## src/rtl/hier_pkg.sv

```systemverilog
// Shared definitions for the hierarchy fan-in/fan-out tree nodes.
// Holds the default node width (matching the inst_0..inst_4 fan-out), the
// default payload width, and the child index type at the default width.
package hier_pkg;

   localparam int HIER_NUM_CHILDREN = 5;
   localparam int HIER_DATA_W       = 8;
   localparam int HIER_IDX_W        = $clog2(HIER_NUM_CHILDREN);

   typedef logic [HIER_IDX_W-1:0] child_idx_t;

endpackage

```

## src/rtl/rr_arbiter.sv

```systemverilog
// Pointer-based round-robin arbiter.
// Searches the request vector starting at ptr_i and wrapping modulo N, and
// returns a one-hot grant plus its index. Purely combinational; the caller
// owns the pointer register and decides when to advance it.
//   req_i       : N-bit request vector
//   ptr_i       : index that has highest priority this cycle (0..N-1)
//   grant_o     : one-hot grant, zero when no request
//   grant_idx_o : index of the granted request (0 when none)
//   grant_vld_o : any request granted
module rr_arbiter
   import hier_pkg::*;
#(
   parameter  int N     = HIER_NUM_CHILDREN,
   localparam int IDX_W = $clog2(N)
) (
   input  logic [N-1:0]     req_i,
   input  logic [IDX_W-1:0] ptr_i,
   output logic [N-1:0]     grant_o,
   output logic [IDX_W-1:0] grant_idx_o,
   output logic             grant_vld_o
);

   function automatic logic [IDX_W-1:0] wrap_add(input logic [IDX_W-1:0] base,
                                                 input int unsigned      off);
      int unsigned s;
      s = 32'(base) + off;
      if (s >= 32'(N)) s = s - 32'(N);
      return s[IDX_W-1:0];
   endfunction

   logic [IDX_W-1:0] cand;

   // Scan from the lowest-priority offset down to the pointer so that the
   // last hit, which wins, is the one closest to ptr_i.
   always_comb begin
      grant_o     = '0;
      grant_idx_o = '0;
      grant_vld_o = 1'b0;
      cand        = '0;
      for (int k = N - 1; k >= 0; k--) begin
         cand = wrap_add(ptr_i, k);
         if (req_i[cand]) begin
            grant_vld_o = 1'b1;
            grant_idx_o = cand;
         end
      end
      if (grant_vld_o) grant_o[grant_idx_o] = 1'b1;
   end

endmodule

```

## src/rtl/hier_fanin_collector.sv

```systemverilog
// Hierarchy fan-in node: merges status beats from NUM_CHILDREN children into
// one tagged stream toward the parent, with fair round-robin selection, a
// one-entry output buffer and round tracking.
//   clk, rst_n   : clock, asynchronous active-low reset
//   child_valid  : per-child beat valid
//   child_data   : per-child payload, child i at [i*DATA_W +: DATA_W]
//   child_ready  : per-child accept, one-hot or zero
//   up_valid     : merged beat valid
//   up_data      : merged payload
//   up_idx       : originating child of the merged beat
//   up_ready     : parent accepts the beat
//   round_done   : one-cycle pulse when every child has reported
//   round_cnt    : completed-round count (wraps)
module hier_fanin_collector
   import hier_pkg::*;
#(
   parameter  int NUM_CHILDREN = HIER_NUM_CHILDREN,
   parameter  int DATA_W       = HIER_DATA_W,
   parameter  int RCNT_W       = 16,
   localparam int IDX_W        = $clog2(NUM_CHILDREN)
) (
   input  logic                           clk,
   input  logic                           rst_n,
   input  logic [NUM_CHILDREN-1:0]        child_valid,
   input  logic [NUM_CHILDREN*DATA_W-1:0] child_data,
   output logic [NUM_CHILDREN-1:0]        child_ready,
   output logic                           up_valid,
   output logic [DATA_W-1:0]              up_data,
   output logic [IDX_W-1:0]               up_idx,
   input  logic                           up_ready,
   output logic                           round_done,
   output logic [RCNT_W-1:0]              round_cnt
);

   localparam logic [NUM_CHILDREN-1:0] ALL_SEEN = '1;
   localparam logic [IDX_W-1:0]        LAST_IDX = IDX_W'(NUM_CHILDREN - 1);

   logic                    up_valid_q,   up_valid_d;
   logic [DATA_W-1:0]       up_data_q,    up_data_d;
   logic [IDX_W-1:0]        up_idx_q,     up_idx_d;
   logic [IDX_W-1:0]        ptr_q,        ptr_d;
   logic [NUM_CHILDREN-1:0] seen_q,       seen_d;
   logic                    round_done_q, round_done_d;
   logic [RCNT_W-1:0]       round_cnt_q,  round_cnt_d;

   logic                    buf_free;
   logic [NUM_CHILDREN-1:0] arb_req;
   logic [NUM_CHILDREN-1:0] grant;
   logic [IDX_W-1:0]        grant_idx;
   logic                    accept;
   logic [NUM_CHILDREN-1:0] seen_set;

   // The buffer can take a new beat when empty or when it drains this cycle.
   // Requests are masked during reset so child_ready is held low.
   assign buf_free = !up_valid_q || up_ready;
   assign arb_req  = child_valid & {NUM_CHILDREN{buf_free & rst_n}};

   rr_arbiter #(
      .N (NUM_CHILDREN)
   ) u_arb (
      .req_i       (arb_req),
      .ptr_i       (ptr_q),
      .grant_o     (grant),
      .grant_idx_o (grant_idx),
      .grant_vld_o (accept)
   );

   assign child_ready = grant;
   assign seen_set    = seen_q | grant;

   always_comb begin
      up_valid_d   = up_valid_q;
      up_data_d    = up_data_q;
      up_idx_d     = up_idx_q;
      ptr_d        = ptr_q;
      seen_d       = seen_q;
      round_done_d = 1'b0;
      round_cnt_d  = round_cnt_q;
      if (accept) begin
         // Covers the drain-and-refill case too: the new beat overwrites.
         up_valid_d = 1'b1;
         up_data_d  = child_data[int'(grant_idx)*DATA_W +: DATA_W];
         up_idx_d   = grant_idx;
         ptr_d      = (grant_idx == LAST_IDX) ? '0 : grant_idx + 1'b1;
         if (seen_set == ALL_SEEN) begin
            round_done_d = 1'b1;
            seen_d       = '0;
            round_cnt_d  = round_cnt_q + 1'b1;
         end else begin
            seen_d = seen_set;
         end
      end else if (up_ready) begin
         up_valid_d = 1'b0;
      end
   end

   always_ff @(posedge clk or negedge rst_n) begin
      if (!rst_n) begin
         up_valid_q   <= 1'b0;
         up_data_q    <= '0;
         up_idx_q     <= '0;
         ptr_q        <= '0;
         seen_q       <= '0;
         round_done_q <= 1'b0;
         round_cnt_q  <= '0;
      end else begin
         up_valid_q   <= up_valid_d;
         up_data_q    <= up_data_d;
         up_idx_q     <= up_idx_d;
         ptr_q        <= ptr_d;
         seen_q       <= seen_d;
         round_done_q <= round_done_d;
         round_cnt_q  <= round_cnt_d;
      end
   end

   assign up_valid   = up_valid_q;
   assign up_data    = up_data_q;
   assign up_idx     = up_idx_q;
   assign round_done = round_done_q;
   assign round_cnt  = round_cnt_q;

endmodule

```

## config.mk

```make
export PLATFORM = ihp-sg13g2
export DESIGN_NAME = hier_fanin_collector
export DESIGN_NICKNAME = d
export VERILOG_FILES = /design/src/rtl/hier_pkg.sv /design/src/rtl/rr_arbiter.sv /design/src/rtl/hier_fanin_collector.sv
export SDC_FILE = /design/constraint.sdc
export NUM_CORES = 1
export LEC_CHECK = 0
export BUFFER_PORTS_ARGS = -buffer_cell sg13g2_buf_1
export CAP_MARGIN = 15
export CORE_MARGIN = 25
export CORE_UTILIZATION = 46
export DETAILED_ROUTE_END_ITERATION = 10
export PLACE_DENSITY = 0.71
export SYNTH_ARGS = -nofsm -noshare
export SYNTH_HDL_FRONTEND = slang
export SYNTH_SLANG_ARGS = --single-unit
```

## constraint.sdc

```tcl
create_clock -name clk -period 6.2 [get_ports clk]
set_input_delay 0.93 -clock clk [delete_from_list [all_inputs] [get_ports clk]]
set_output_delay 0.93 -clock clk [all_outputs]
set_load 0.03 [all_outputs]
```

# Word-level counts from Yosys, hierarchy flattened
# Index checks and enable logic that the tools add are counted.
[totals]
latchBits = 0
ff_bits = 37
n_memories = 0
out_inout_bits = 34
ramBits = 0
word_cells = 75
mem_bits_ro = 0
in_bits = 48
[classes]
div = 0
shifts = 1
n_bitwise = 3
mux = 34
order_cmp = 12
eq_ne = 2
reduce_logical = 5
n_addsub = 11
n_mul = 0
[op_table]
columns = ["cell", "n"]
rows = [
  ["40-bit by 7-bit indexed part select with 8-bit output", 1],
  ["3-bit 2-to-1 mux", 11],
  ["3-bit by 4-bit less-than comparator with 1-bit output (second input constant)", 6],
  ["16-bit by 1-bit adder with 16-bit output (second input constant)", 1],
  ["4-bit by 3-bit greater-or-equal comparator with 1-bit output (second input constant)", 4],
  ["1-bit binary-select mux with 3-bit select", 5],
  ["1-bit 2-to-1 mux", 15],
  ["3-bit subtractor (second input constant)", 5],
  ["5-bit 2-to-1 mux", 2],
  ["3-bit by 2-bit adder with 4-bit output (second input constant)", 2],
  ["5-bit bitwise AND", 1],
  ["5-bit equality test (second input constant)", 1],
  ["5-bit OR", 1],
  ["3-bit by 1-bit adder with 4-bit output (second input constant)", 1],
  ["3-bit by 3-bit adder with 4-bit output (second input constant)", 1],
  ["3-bit by 1-bit adder with 3-bit output (second input constant)", 1],
  ["1-bit demux with 3-bit select", 1],
  ["3-bit equality test (second input constant)", 1],
  ["3-bit by 1-bit greater-or-equal comparator with 1-bit output (second input constant)", 1],
  ["3-bit greater-or-equal comparator (second input constant)", 1],
  ["2-bit AND reduction", 1],
  ["2-bit nonzero test", 1],
  ["1-bit bitwise AND", 1],
  ["1-bit logical AND", 1],
  ["other kinds (2)", 2],
]

# Logic depth before layout (Yosys ltp)
# Gate-level depths: netlist of the first run.
[depth]
depth_word = 20
mapped_depth = 15
depth_no_buf = 12

# Hierarchy
# Synthesis of the first run repeated with hierarchy kept, for this count alone.
[unflattened]
cells_unflattened = 286
area_unflattened_um2 = 4755.0
[by_module_without_submodules]
columns = ["mod", "n_inst", "area_each_um2", "cells_each", "seq_area_each_um2"]
rows = [
  ["hier_fanin_collector", 1, 3425.3, 167, 1812.6],
  ["rr_arbiter", 1, 1329.7, 119, 0.0],
]

# Worst setup path after synthesis of the first run
# No wires, ideal clock.
[synth_path]
kind = "input to output"
from = "input port child_valid[3]"
to = "output port child_ready[0]"
n_path_buf = 1
required_ns = 5.270
arrival_ns = 2.539
stages = 9
path_slack_ns = 2.731
path_cell_list = "mux2_1 > a221oi_1 > nand4_1 > o21ai_1 > and4_1 > a21o_1 > buf_2 > nand2_1 > nor3_1"
[synth_via]
elab_chain_cells = 13
elab_cells_between_ends = 27
classes_between = "order compare: 2; mux: 23; bitwise: 1; reduce/logical: 1"
[synth_rtl]
columns = ["element", "line_no", "text"]
rows = [
  ["start, declared", "hier_fanin_collector.sv:24", "input logic [NUM_CHILDREN-1:0] child_valid,"],
  ["5-bit bitwise AND *", "hier_fanin_collector.sv:56", "assign arb_req = child_valid & {NUM_CHILDREN{buf_free & rst_n}};"],
  ["1-bit binary-select mux with 3-bit select", "rr_arbiter.sv:42", "if (req_i[cand]) begin"],
  ["1-bit 2-to-1 mux (not written as such)", "rr_arbiter.sv:42", ""],
  ["3-bit 2-to-1 mux (5 in a row)", "rr_arbiter.sv:42", ""],
  ["3-bit by 4-bit less-than comparator with 1-bit output (not written as such) / 3-bit by 1-bit greater-or-equal comparator with 1-bit output (equally long branches)", "rr_arbiter.sv:47", "if (grant_vld_o) grant_o[grant_idx_o] = 1'b1;"],
  ["1-bit logical AND (not written as such)", "rr_arbiter.sv:47", ""],
  ["1-bit 2-to-1 mux (not written as such)", "rr_arbiter.sv:47", ""],
  ["1-bit demux with 3-bit select", "rr_arbiter.sv:47", ""],
  ["5-bit 2-to-1 mux *", "rr_arbiter.sv:47", ""],
  ["end, declared", "hier_fanin_collector.sv:26", "output logic [NUM_CHILDREN-1:0] child_ready,"],
]
# Every way passes the cells marked *; elsewhere a longest branch is shown, timed or not. The select of a mux whose other input is x is not followed.

# Final worst setup path of the first run
# Same ends and word-level chain as after synthesis.

==> results.env, run 1 <==
MIN_PERIOD_NS=3.69
DRV_FANOUT=0
YOSYSSEQAREASHARE_PCT=37.5
CORE.ROWCOUNT=26
CTS_HOLD_BUF=0
SYN-CELL-AREA_SQ_UM=4840
FILLCELLCOUNT=592
FINALNETCOUNT=453
WORST_EP_ARRIVAL_TIME_NS=2.76
MAIN_COMBINATIONAL_CELL_FAMILY_BY_AREA_AFTER_SYNTHESIS='simple AND/OR/NAND/NOR gates'
CRITICAL_PATH.CELL_CHAIN='buf_1 -> mux2_1 -> a221oi_1 -> nand4_1 -> o21ai_1 -> and4_1 -> a21o_1 -> nand2_1 -> nor3_1 -> buf_1'
REG2REG_SETUP_SLACK_NS=3.22
TRITONCTS_CLOCK_TREE='built'
GRT_PASS1_WL_MM=18.0
CRIT_TOP_CELL='sg13g2_buf_1'
TIMING.FINAL.MAX_SLEW_VIOLATIONS=0
POWER_DENSITY_nW_PER_UM2=239
SETUP_REPAIR_AFTER_GLOBAL_ROUTING_MISSED_ITS_MARGIN='false'
RUN_STATUS='complete, no violations'
END_KIND='primary output'
WELL_TAPS=0
FMAX_MHz=271
POST_SYNTH_MUX_AREA_SHARE_PCT=12.7
DRTITER0DRC=196
PLACEABLECOREAREA_SQ_UM=10000
HPWLAFTERDP_MM=9.76
CTS_SETUP_BUFFERS=0
CP_NUM_BUF_INV=2
TOTALPOWERFINAL_mW=1.34
SETUP_VIOL=0
SYN_INST=304
GRT_OVERFLOW_TOTAL=0
FLOORPLAN.DIE.WIDTH_MICRONS=153
LEAKAGE_DISSIPATION_nW=298
CRITPATHMAXSTAGEDELAY_NS=0.26
LARGEST_NET_DEGREE_AT_THE_START_OF_GLOBAL_ROUTING=9
PATH_MAX_FANOUT=8
TIMING.FINAL.HOLD_VIOLATIONS=0
FINAL_COMMON_CELL='sg13g2_buf_1'
POST_SYN_NETS=352
CPMAXSTAGEDELAYCELL='sg13g2_nand4_1'
SYNTH_FLOP_CELL='sg13g2_dfrbpq_1'
PLACED_AREA_SQ_UM=5440
MAIN_AREA_CONTRIBUTORS_AFTER_SYNTHESIS='sg13g2_dfrbpq_1 37%, sg13g2_mux4_1 7.9%, sg13g2_nand2_1 4.9%'
GRT.TOTAL_USAGE_PCT=6.83
PLACE.PORT_BUFFERS=81
RELSLEWSLACK_PCT=80.7
POSTSYNTHREGISTERBITS=37
ROUTED-VIA-COUNT=2667
ROUTED_WIRELENGTH_MM=11.8
MAX_SLEW.WORST_PIN.SLEW_NS=0.485
CRITICAL-PATH-TOP-DELAY-FAMILY='simple AND/OR/NAND/NOR gates'
CRITPATHLAUNCH='child_valid[3]'
NUMBER_OF_ANTENNA_VIOLATIONS_AT_THE_FIRST_CHECK_IN_GLOBAL_ROUTING=0
NUM_IO_PINS=82
POST_SYNTH_AND_OR_NAND_NOR_AREA_FRACTION_PCT=26.5
RR_STARTPOINT='ptr_q[2]'
MOST_FREQUENT_CELLS_IN_THE_LAYOUT='109 x sg13g2_buf_1, 37 x sg13g2_dfrbpq_1, 33 x sg13g2_nand2_1'
SYNTHESIZED_AREA_FRACTION_OCCUPIED_BY_AO_OA_AOI_AND_OAI_CELLS_PCT=13.3
POST-ROUTE-CELL-AREA_SQ_UM=5580
POST_SYNTH.CELL_AREA_AVG_SQ_UM=15.9
REQUIRED_TIME_OF_THE_WORST_SETUP_PATH_NS=5.27
ROUTE.METAL3.WL_MM=5.43
CTS-ROOT-TO-SINK-BUFFERS=2
INITIAL_UTILIZATION_PCT=48.4
NUMCLOCKSINKS=37
DETAILROUTE.WIRELENGTH.METAL4_MICRONS=522
YOSYS.CELL_TYPES.COUNT=34
DIEHEIGHT_MICRONS=153
SYNTH_TOP_CELL_BY_AREA='sg13g2_dfrbpq_1'
HOLD_CLASS='flop to flop'
CTS.REPAIR.RESIZED=0
SHARE_OF_THE_SYNTHESIZED_AREA_IN_THE_TOP_CELL_TYPE_PCT=37.5
GRT_PASS1_VIAS=2657
IR_DROP_mV=2.67
YS_WARN_COUNT=1
ANTENNA_CELLS_INSERTED=0
FLOW.AREA_GROWTH_FROM_SYNTHESIS_PCT=15.4
CLKTRANSATPATHREGS_NS=0.04
SYNTH_XOR_XNOR_AREA_SHARE_PCT=5.10
CTS-HTREE-LEVELS=3
DIE-AREA_SQ_UM=23300
TRITONCTS.NUM_BUFFERS=9
ROUTE.ANTENNA.REMAINING_NETS=0
FIN_TNS_SETUP_NS=0
FIN_WS_NS=2.51
SKEW_NS=0.00717
METAL2_LENGTH_MM=5.81
FINALWEIGHTEDCONGESTION=0.587
AVGROUTEDWIREPERCELL_MICRONS=29.0
DETAIL_ROUTE.DRC_VIOLATIONS=0
HOLD_START='round_cnt[15]'
POST_PLACE_SETUP_SLACK_NS=2.53
PRE_ANTENNA_DRT_ITERS=4
CTS_ROOT_BUF='sg13g2_buf_4'
DRIVE_GT1_SHARE_PCT=3.94
CLOCK_LATENCY_REPORTED_FOR_THE_LATE_SIDE_OF_THE_WORST_SKEW_PAIR_NS=0.23
DRT-VIAS-PER-INSTANCE=6.57
START_KIND='input port'
DRV.MAX_CAP_VIOLATION_COUNT=0
MIN_PERIOD_OVER_PERIOD_PCT=59.6
PATH_CLASS='input port to primary output'
## final timing paths
check,to,cells after the start
worst max-delay path,child_ready[0],10
worst min-delay path,round_cnt[15],1
worst max register to register,round_cnt[8],17
worst min register to register,round_cnt[15],1
max in group asynchronous,seen_q[1],4
min in group asynchronous,ptr_q[2],2
## report_power, final
| part | total, mW | switching (mW) | internal (mW) |
|---|---|---|---|
| logic | 0.747 | 0.426 | 0.321 |
| clock network | 0.112 | 0.0571 | 0.0546 |
| registers | 0.478 | 0.0341 | 0.444 |
## sequential cells by signal, indices dropped and copies added (netlist names)
name,count
up_data,8
seen_q,5
round_done,1
up_valid,1
up_idx,3
round_cnt,16
ptr_q,3
## cells in the mapped netlist, types with 2 or more instances
cell,count
sg13g2_buf_8,2
sg13g2_a221oi_1,8
sg13g2_o21ai_1,12
sg13g2_and4_1,3
sg13g2_a21o_1,10
sg13g2_nand2b_1,3
sg13g2_nor2b_1,7
sg13g2_mux4_1,10
sg13g2_nand2_1,33
sg13g2_nand3_1,19
sg13g2_buf_4,2
sg13g2_inv_1,7
sg13g2_or3_1,2
sg13g2_and3_1,7
sg13g2_nand2_2,2
sg13g2_or2_1,3
sg13g2_a21oi_2,2
sg13g2_a21oi_1,17
sg13g2_nand4_1,9
sg13g2_nor4_1,4
sg13g2_mux2_1,13
sg13g2_nor2_1,19
sg13g2_a22oi_1,10
sg13g2_and2_1,20
sg13g2_xnor2_1,16
sg13g2_dfrbpq_1,37
sg13g2_buf_2,4
sg13g2_buf_1,11
sg13g2_nor3_1,7
## cell type report
class                   instances  area, sq um  share of cell area (%)
clock buffers                   9          131                    2.34
clock inverters                 3         16.3                   0.292
inverters                       8         45.4                   0.812
multi-input cells             240         2790                    49.9
flip-flops and latches         37         1810                    32.5
repair buffers                109          791                    14.2
## through the flow
| step | std cells | hold slack, ns | util (%) |
|---|---|---|---|
| 6_report | 406 | 0.282 | 55.8 |
| 5_1_grt | 406 | 0.308 | 55.8 |
| 4_1_cts | 406 | 0.287 | 55.8 |
| 3_5_place_dp | 394 | 0.276 | 54.4 |
| 3_3_place_gp | 394 | 0.268 | 54.4 |
| 2_1_floorplan | 304 | 0.274 | - |
## kinds of logic (layout without fill, tap and decap cells)
family / Yosys count / after routing
AO/OA/AOI/OAI: 59 / 59
AND/OR/NAND/NOR: 141 / 141
XOR/XNOR: 17 / 17
multiplexers: 23 / 23
buffers and inverters: 27 / 129
flip-flops: 37 / 37
## metal layers
metal / GRT usage, % / vias to the layer above / part of all wire [%]
Metal1: - / 1339 / -
Metal2: 17.1 / 1217 / 49
Metal3: 10.9 / 111 / 46
Metal4: 0 / 0 / 4.4
Metal5: 0 / - / 0
(Power assumes the default switching activity.)
==> inputs of run 2 (changes only) <==
--- a/config.mk
+++ b/config.mk
@@ -5,12 +5,13 @@
 export SDC_FILE = /design/constraint.sdc
 export NUM_CORES = 1
 export LEC_CHECK = 0
+export ABC_AREA = 1
 export BUFFER_PORTS_ARGS = -buffer_cell sg13g2_buf_1
 export CAP_MARGIN = 15
 export CORE_MARGIN = 25
 export CORE_UTILIZATION = 46
 export DETAILED_ROUTE_END_ITERATION = 10
-export PLACE_DENSITY = 0.71
+export PLACE_DENSITY = 0.72
 export SYNTH_ARGS = -nofsm -noshare
 export SYNTH_HDL_FRONTEND = slang
 export SYNTH_SLANG_ARGS = --single-unit
==> constraint.sdc (replaced) <==
create_clock -name clk -period 3.6 [get_ports clk]
set_input_delay 0.54 -clock clk [delete_from_list [all_inputs] [get_ports clk]]
set_output_delay 0.54 -clock clk [all_outputs]
set_load 0.03 [all_outputs]
==> results.env, run 2 <==
RUN_STATUS='complete, no violations'  # unchanged
CTS.REPAIR.RESIZED=0  # unchanged
POSTSYNTHREGISTERBITS=37  # unchanged
GRT_OVERFLOW_TOTAL=0  # unchanged
YS_WARN_COUNT=1  # unchanged
COMMONEST_CELLS_IN_THE_SYNTHESIZED_NETLIST='109 x sg13g2_nand2_1, 43 x sg13g2_nand3_1, 37 x sg13g2_dfrbpq_1'  # was 37 x sg13g2_dfrbpq_1, 33 x sg13g2_nand2_1, 20 x sg13g2_and2_1
MIN_PERIOD_OVER_PERIOD_PCT=77.3
CPMAXSTAGEDELAYCELL='sg13g2_buf_1'  # was sg13g2_nand4_1
TIMING.FINAL.HOLD_VIOLATIONS=0  # unchanged
SYN-CELL-AREA_SQ_UM=4680  # was 4840 sq um
CRITICAL-PATH-TOP-DELAY-FAMILY='simple AND/OR/NAND/NOR gates'  # unchanged
FINALWEIGHTEDCONGESTION=0.497  # was 0.587
SYNTH_TOP_CELL_BY_AREA='sg13g2_dfrbpq_1'  # unchanged
LARGEST_REGISTER_FF_COUNT=16  # unchanged
SHARE_OF_THE_SYNTHESIZED_AREA_IN_THE_TOP_CELL_TYPE_PCT=38.7  # was 37.5%
CRITICAL_PATH.CELL_CHAIN='buf_1 -> inv_1 -> a21oi_1 -> nand2_1 -> a21oi_1 -> nand2_1 -> nand2_1 -> nand2_1 -> nand2_2 -> nor2_1 -> nor2b_1 -> nand2_1 -> nand2_2 -> nand2b_2 -> inv_4 -> buf_1 -> nand2_2 -> inv_1 -> buf_1'  # was buf_1 -> mux2_1 -> a221oi_1 -> nand4_1 -> o21ai_1 -> and4_1 -> a21o_1 -> nand2_1 -> nor3_1 -> buf_1
CTS-HTREE-LEVELS=3  # unchanged
PLACEABLECOREAREA_SQ_UM=9860  # was 10000 sq um
ROUTE.ANTENNA.REMAINING_NETS=0  # unchanged
NUMCLOCKSINKS=37  # unchanged
MULTI_INPUT_COMB_AREA_SQ_UM=2570  # was 2790 sq um
INITIAL_UTILIZATION_PCT=47.5  # was 48.4%
ROUTED_WIRELENGTH_MM=10.8  # was 11.8 mm
HPWLAFTERDP_MM=9.23  # was 9.76 mm
CTS_HOLD_BUF=0  # unchanged
SETUP_REPAIR_AFTER_GLOBAL_ROUTING_MISSED_ITS_MARGIN='false'  # unchanged
DRV_FANOUT=0  # unchanged
DIEHEIGHT_MICRONS=151  # was 153 microns
FMAX_MHz=359
SKEW_NS=0.00594  # was 0.00717 ns
REG2REG_DEPTH=22  # was 17
DRT-VIAS-PER-INSTANCE=5.45  # was 6.57
MAX_SLEW.WORST_PIN.SLEW_NS=0.375  # was 0.485 ns
PRE_ANTENNA_DRT_ITERS=4  # unchanged
POST_SYN_NETS=421  # was 352
CRIT_TOP_CELL='sg13g2_nand2_1'  # was sg13g2_buf_1
TIMING.FINAL.MAX_SLEW_VIOLATIONS=0  # unchanged
CRITPATHMAXSTAGEDELAY_NS=0.18  # was 0.26 ns
TRITONCTS.NUM_BUFFERS=9  # unchanged
TRITONCTS_CLOCK_TREE='built'  # unchanged
RELSLEWSLACK_PCT=85.0  # was 80.7%
PLACE.PORT_BUFFERS=81  # unchanged
SETUP_VIOL=0  # unchanged
FINALNETCOUNT=523  # was 453
ROUTED-VIA-COUNT=2595  # was 2667
ANTENNA_CELLS_INSERTED=0  # unchanged
START_KIND='input port'  # unchanged
PATH_CLASS='input port to primary output'  # unchanged
CRIT_END='child_ready[1]'  # was child_ready[0]
REQUIRED_TIME_OF_THE_WORST_SETUP_PATH_NS=3.06  # was 5.27 ns
CRITPATHLAUNCH='rst_n'  # was child_valid[3]
WORSTREG2REGEND='round_cnt[7]'  # was round_cnt[8]
SEQ_AREA_SQ_UM=1810  # unchanged
CTS_ROOT_BUF='sg13g2_buf_4'  # unchanged
NUM_IO_PINS=82  # unchanged
HOLD_CLASS='flop to flop'  # unchanged
MOST_FREQUENT_CELLS_IN_THE_LAYOUT='109 x sg13g2_nand2_1, 99 x sg13g2_buf_1, 43 x sg13g2_nand3_1'  # was 109 x sg13g2_buf_1, 37 x sg13g2_dfrbpq_1, 33 x sg13g2_nand2_1
DRV.MAX_CAP_VIOLATION_COUNT=0  # unchanged
FLOORPLAN.DIE.WIDTH_MICRONS=151  # was 153 microns
CORE.ROWCOUNT=26  # unchanged
GLOBALROUTEMETAL4UTIL_PCT=0.123  # was 0%
DRIVE_GT1_SHARE_PCT=7.35  # was 3.94%
FILLCELLCOUNT=617  # was 592
FINAL_COMMON_CELL='sg13g2_nand2_1'  # was sg13g2_buf_1
AVGROUTEDWIREPERCELL_MICRONS=22.8  # was 29.0 microns
END_KIND='primary output'  # unchanged
CP.DEPTH=19  # was 10
FLOW.AREA_GROWTH_FROM_SYNTHESIS_PCT=16.5  # was 15.4%
DETAIL_ROUTE.DRC_VIOLATIONS=0  # unchanged
YOSYSSEQAREASHARE_PCT=38.7  # was 37.5%
GRT_PASS1_VIAS=2620  # was 2657
YOSYS.CELL_TYPES.COUNT=24  # was 34
GLOBAL_ROUTE.PEAK_USAGE_LAYER='Metal2'  # unchanged
GRT_PASS1_WL_MM=16.8  # was 18.0 mm
NUMBER_OF_ANTENNA_VIOLATIONS_AT_THE_FIRST_CHECK_IN_GLOBAL_ROUTING=0  # unchanged
PATH_MAX_FANOUT=8  # unchanged
GLOBALROUTEMETAL3UTIL_PCT=9.45  # was 10.9%
RR_STARTPOINT='ptr_q[2]'  # unchanged
SYNTH_FLOP_CELL='sg13g2_dfrbpq_1'  # unchanged
GRT.TOTAL_USAGE_PCT=6.68  # was 6.83%
SYN_INST=373  # was 304
MIN_PERIOD_NS=2.78
REG2REG_SETUP_SLACK_NS=0.99  # was 3.22 ns
POST_SYNTH.CELL_AREA_AVG_SQ_UM=12.6  # was 15.9 sq um
MAIN_AREA_CONTRIBUTORS_AFTER_SYNTHESIS='sg13g2_dfrbpq_1 39%, sg13g2_nand2_1 17%, sg13g2_nand3_1 8.3%'  # was sg13g2_dfrbpq_1 37%, sg13g2_mux4_1 7.9%, sg13g2_nand2_1 4.9%
CLOCK_LATENCY_REPORTED_FOR_THE_LATE_SIDE_OF_THE_WORST_SKEW_PAIR_NS=0.22  # was 0.23 ns
DRTITER0DRC=182  # was 196
DIE-AREA_SQ_UM=22800  # was 23300 sq um
WORST_EP_ARRIVAL_TIME_NS=2.24  # was 2.76 ns
LARGEST_NET_DEGREE_AT_THE_START_OF_GLOBAL_ROUTING=9  # unchanged
FIN_TNS_SETUP_NS=0  # unchanged
CTS-ROOT-TO-SINK-BUFFERS=2  # unchanged
CP_NUM_BUF_INV=6  # was 2
GRTUSAGEMETAL2_PCT=18.2  # was 17.1%
POST-SYNTH-TOP-COUNT-CELL='sg13g2_nand2_1'  # was sg13g2_dfrbpq_1
CTS_SETUP_BUFFERS=0  # unchanged
WELL_TAPS=0  # unchanged
CLKTRANSATPATHREGS_NS=0.04  # about the same
run 2: routing by layer:
layer	wire, microns	share of wire [%]
Metal5	0	0
Metal3	4120	38
Metal2	6390	59
Metal4	336	3.1
run 2: cell families (layout without fill, tap and decap cells):
kind of cell	count (synthesis)	in the layout	share of synthesized area, %
and+or+nand+nor	233	233	41.3
DFF	37	37	38.7
AOI/OAI and AO/OA	43	43	8.94
buffers and inverters	45	148	6.43
xor gates and xnor gates	15	15	4.65
run 2: cell type report:
| type | instances | share of cell area (%) |
|---|---|---|
| multi-input combinational | 291 | 47.1 |
| sequential | 37 | 33.2 |
| timing repair buffer | 99 | 13.2 |
| inverter | 37 | 3.86 |
| clock buffer | 9 | 2.39 |
| clock inverter | 3 | 0.299 |
run 2: how the worst min path moves through the flow:
stage	from	endpoint	slack [ns]	cells past startpoint
finish	up_idx[0]	up_idx[0]	0.30	2
global route	up_idx[0]	up_idx[0]	0.31	2
CTS	up_data[0]	up_data[0]	0.30	2
detailed placement	up_data[0]	up_data[0]	0.29	2
global placement	up_data[0]	up_data[0]	0.28	2
floorplan	seen_q[4]	seen_q[4]	0.29	2
run 2: metrics by stage:
step	instance area [sq um]	instances	util (%)	setup slack (ns)	hold WS (ns)
after CTS	5460	476	55.4	0.807	0.299
after floorplan	4680	373	-	1.37	0.289
after global routing	5460	476	55.4	0.557	0.311
after detailed placement	5310	464	53.9	0.742	0.286
after global placement	5310	464	53.9	0.818	0.282
final	5460	476	55.4	0.818	0.296
run 2: worst reg2reg max path, stage delays in order (launching register included):
cell,delay [ns]
sg13g2_dfrbpq_1,0.23
sg13g2_xnor2_1,0.34
sg13g2_nor2_1,0.16
sg13g2_nand2_1,0.06
sg13g2_nand3_1,0.11
sg13g2_nand2_1,0.08
sg13g2_nand2_1,0.07
sg13g2_nand2_2,0.06
sg13g2_nor2_1,0.04
sg13g2_nor2b_1,0.06
sg13g2_nand2_1,0.07
sg13g2_nand2_2,0.04
sg13g2_nand2b_2,0.09
sg13g2_inv_4,0.04
sg13g2_buf_1,0.18
sg13g2_nand2_2,0.12
sg13g2_nand2_1,0.06
sg13g2_nand2_1,0.06
sg13g2_nor2_2,0.11
sg13g2_buf_1,0.18
sg13g2_buf_1,0.17
sg13g2_nand3_1,0.09
sg13g2_nand2_1,0.05
Power of run 2 is left out: the tool's default activity adds up to more than one toggle a clock period on the data nets, which glitch-free logic cannot reach.
==> inputs of run 3 (changes only) <==
--- a/config.mk
+++ b/config.mk
@@ -5,13 +5,13 @@
 export SDC_FILE = /design/constraint.sdc
 export NUM_CORES = 1
 export LEC_CHECK = 0
-export ABC_AREA = 1
+export ABC_AREA = 0
 export BUFFER_PORTS_ARGS = -buffer_cell sg13g2_buf_1
 export CAP_MARGIN = 15
 export CORE_MARGIN = 25
 export CORE_UTILIZATION = 46
 export DETAILED_ROUTE_END_ITERATION = 10
-export PLACE_DENSITY = 0.72
+export PLACE_DENSITY = 0.74
 export SYNTH_ARGS = -nofsm -noshare
 export SYNTH_HDL_FRONTEND = slang
 export SYNTH_SLANG_ARGS = --single-unit
==> constraint.sdc (replaced) <==
create_clock -name clk -period 2.5 [get_ports clk]
set_input_delay 0.375 -clock clk [delete_from_list [all_inputs] [get_ports clk]]
set_output_delay 0.375 -clock clk [all_outputs]
set_load 0.03 [all_outputs]
==> results.env, run 3 (synthesis results as in run 1) <==
PRE_ANTENNA_DRT_ITERS=4  # unchanged
CTS_ROOT_BUF='sg13g2_buf_4'  # unchanged
DRTITER0DRC=216  # was 182
ROUTE.METAL3.WL_MM=5.24  # was 4.12 mm
HPWLAFTERDP_MM=9.86  # was 9.23 mm
END_KIND='primary output'  # unchanged
IR_DROP_mV=6.83
SETUP_VIOL=0  # unchanged
GRT_OVERFLOW_TOTAL=0  # unchanged
FMAX_MHz=424
POST-ROUTE-CELL-AREA_SQ_UM=5780  # was 5460 sq um
SEQ_POWER_SHARE_PCT=34.9
TIMING.FINAL.HOLD_VIOLATIONS=0  # unchanged
NUMCLOCKSINKS=37  # unchanged
WELL_TAPS=0  # unchanged
SKEW_NS=0.00588  # was 0.00594 ns
FINISHED_LAYOUT_CELLS=428  # was 476
HOLD_CLASS='flop to flop'  # unchanged
PATH_MAX_FANOUT=8  # unchanged
DIEHEIGHT_MICRONS=153  # was 151 microns
AVGROUTEDWIREPERCELL_MICRONS=27.6  # was 22.8 microns
DETAIL_ROUTE.DRC_VIOLATIONS=0  # unchanged
MOST_FREQUENT_CELLS_IN_THE_LAYOUT='121 x sg13g2_buf_1, 35 x sg13g2_dfrbpq_1, 33 x sg13g2_nand2_1'  # was 109 x sg13g2_nand2_1, 99 x sg13g2_buf_1, 43 x sg13g2_nand3_1
RUN_STATUS='complete, no violations'  # unchanged
CLKTRANSATPATHREGS_NS=0.04  # about the same
RELSLEWSLACK_PCT=88.3  # was 85.0%
DETAILROUTE.WIRELENGTH.METAL4_MICRONS=456  # was 336 microns
PATH_CLASS='input port to primary output'  # unchanged
P_SW_SHARE_PCT=38.0
CTS-ROOT-TO-SINK-BUFFERS=2  # unchanged
LEAKAGE_DISSIPATION_nW=288
MIN_PERIOD_OVER_PERIOD_PCT=94.4
DRV_FANOUT=0  # unchanged
GRT_PASS1_WL_MM=18.8  # was 16.8 mm
PLACED_CELLS=412  # was 464
CORE.ROWCOUNT=26  # unchanged
SETUP_REPAIR_AFTER_GLOBAL_ROUTING_MISSED_ITS_MARGIN='false'  # unchanged
GRT_PASS1_VIAS=2826  # was 2620
GRT.TOTAL_USAGE_PCT=7.05  # was 6.68%
FLOW.AREA_GROWTH_FROM_SYNTHESIS_PCT=19.5  # was 16.5%
COMBPWRFRAC_PCT=57.3
DIE-AREA_SQ_UM=23300  # was 22800 sq um
LARGEST_NET_DEGREE_AT_THE_START_OF_GLOBAL_ROUTING=9  # unchanged
FINAL_COMMON_CELL='sg13g2_buf_1'  # was sg13g2_nand2_1
DRT-VIAS-PER-INSTANCE=6.26  # was 5.45
CTS_HOLD_BUF=0  # unchanged
ROUTE.ANTENNA.REMAINING_NETS=0  # unchanged
PLACE.PORT_BUFFERS=81  # unchanged
MIN_PERIOD_NS=2.36
NUM_IO_PINS=82  # unchanged
WORST_EP_ARRIVAL_TIME_NS=1.98  # was 2.24 ns
LAYOUT.CORE_UTILIZATION_PCT=57.8  # was 55.4%
PLACEABLECOREAREA_SQ_UM=10000  # was 9860 sq um
TIMING.FINAL.MAX_SLEW_VIOLATIONS=0  # unchanged
POWER_SWITCHING_mW=1.30
FLOORPLAN.DIE.WIDTH_MICRONS=153  # was 151 microns
MAX_SLEW.WORST_PIN.SLEW_NS=0.293  # was 0.375 ns
FIN_WS_NS=0.141  # was 0.818 ns
TOPROUTINGLAYERUSED='Metal5'  # was Metal4
CTS-HTREE-LEVELS=3  # unchanged
DRIVE_GT1_SHARE_PCT=6.54  # was 7.35%
TRITONCTS.NUM_BUFFERS=9  # unchanged
TOTALPOWERFINAL_mW=3.42
DRV.MAX_CAP_VIOLATION_COUNT=0  # unchanged
LARGEST_REGISTER_FF_COUNT=16  # unchanged
TRITONCTS_CLOCK_TREE='built'  # unchanged
CLOCK_LATENCY_REPORTED_FOR_THE_LATE_SIDE_OF_THE_WORST_SKEW_PAIR_NS=0.22  # about the same
START_KIND='input port'  # unchanged
ROUTED-VIA-COUNT=2679  # was 2595
POWER_DENSITY_nW_PER_UM2=591
REQUIRED_TIME_OF_THE_WORST_SETUP_PATH_NS=2.12  # was 3.06 ns
PWR-SHARE-CLK_PCT=7.8
CELL_INTERNAL_PWR_mW=2.12
NUMBER_OF_ANTENNA_VIOLATIONS_AT_THE_FIRST_CHECK_IN_GLOBAL_ROUTING=0  # unchanged
POST_PLACE_SETUP_SLACK_NS=-0.00799  # was 0.742 ns
ANTENNA_CELLS_INSERTED=0  # unchanged
ROUTED_WIRELENGTH_MM=11.8  # was 10.8 mm
FINALNETCOUNT=475  # was 523
INITIAL_UTILIZATION_PCT=48.4  # was 47.5%
FINALWEIGHTEDCONGESTION=0.588  # was 0.497
PLACED_AREA_SQ_UM=5580  # was 5310 sq um
METAL2_LENGTH_MM=6.12  # was 6.39 mm
## run 3: area by class of cell
class / count / area (sq um)
sequential: 37 / 1820
fill: 562 / 4220
clock buffer: 9 / 131
inverter: 8 / 45.4
clock inverter: 3 / 16.3
timing repair buffer: 131 / 985
multi-input combinational: 240 / 2790
## run 3: final timing paths
kind	slack, ns	endpoint	depth (start not counted)	startpoint
hold reg to reg	0.28	round_cnt[15]	1	round_cnt[15]
setup reg to reg	0.18	round_cnt[0]	15	ptr_q[1]
min in group asynchronous	0.66	round_cnt[8]	2	rst_n
hold / removal	0.28	round_cnt[15]	1	round_cnt[15]
max in group asynchronous	1.33	up_idx[0]	4	rst_n
setup / recovery	0.14	child_ready[0]	10	rst_n
## run 3: stage by stage
stage                     hold slack, ns  TNS (ns)
after floorplan                    0.274         0
after global placement             0.268         0
final                              0.282         0
after global routing               0.306         0
after CTS                          0.287         0
after detailed placement           0.276   -0.0131
## run 3: what timing repair did
action,in CTS,in global routing
pin swaps,2,5
setup endpoints to repair,2,32
cloned,0,0
setup buffers,1,3
resized for setup,1,8
## run 3: worst max-delay path: stages
cell	delay, ns
sg13g2_buf_1	0.17
sg13g2_and2_1	0.15
sg13g2_nand2_1	0.13
sg13g2_a221oi_1	0.22
sg13g2_nor4_1	0.11
sg13g2_o21ai_1	0.24
sg13g2_nand2_2	0.11
sg13g2_buf_1	0.16
sg13g2_nor3_1	0.15
sg13g2_buf_2	0.15
## run 3: power by group through the flow
| stage | clock, mW | combinational, mW | sequential (mW) |
|---|---|---|---|
| 2_1_floorplan | 0 | 1.36 | 1.29 |
| 3_3_place_gp | 0 | 1.87 | 1.19 |
| 3_5_place_dp | 0 | 1.90 | 1.20 |
| 4_1_cts | 0.273 | 1.91 | 1.19 |
| 5_1_grt | 0.303 | 2.14 | 1.21 |
| 6_report | 0.267 | 1.96 | 1.19 |
## run 3: routing by layer
| layer | up-vias | GRT usage, % |
|---|---|---|
| Metal2 | 1214 | 18.3 |
| Metal1 | 1387 | - |
| Metal3 | 76 | 10.7 |
| Metal4 | 2 | 0.0577 |
| Metal5 | - | 0 |
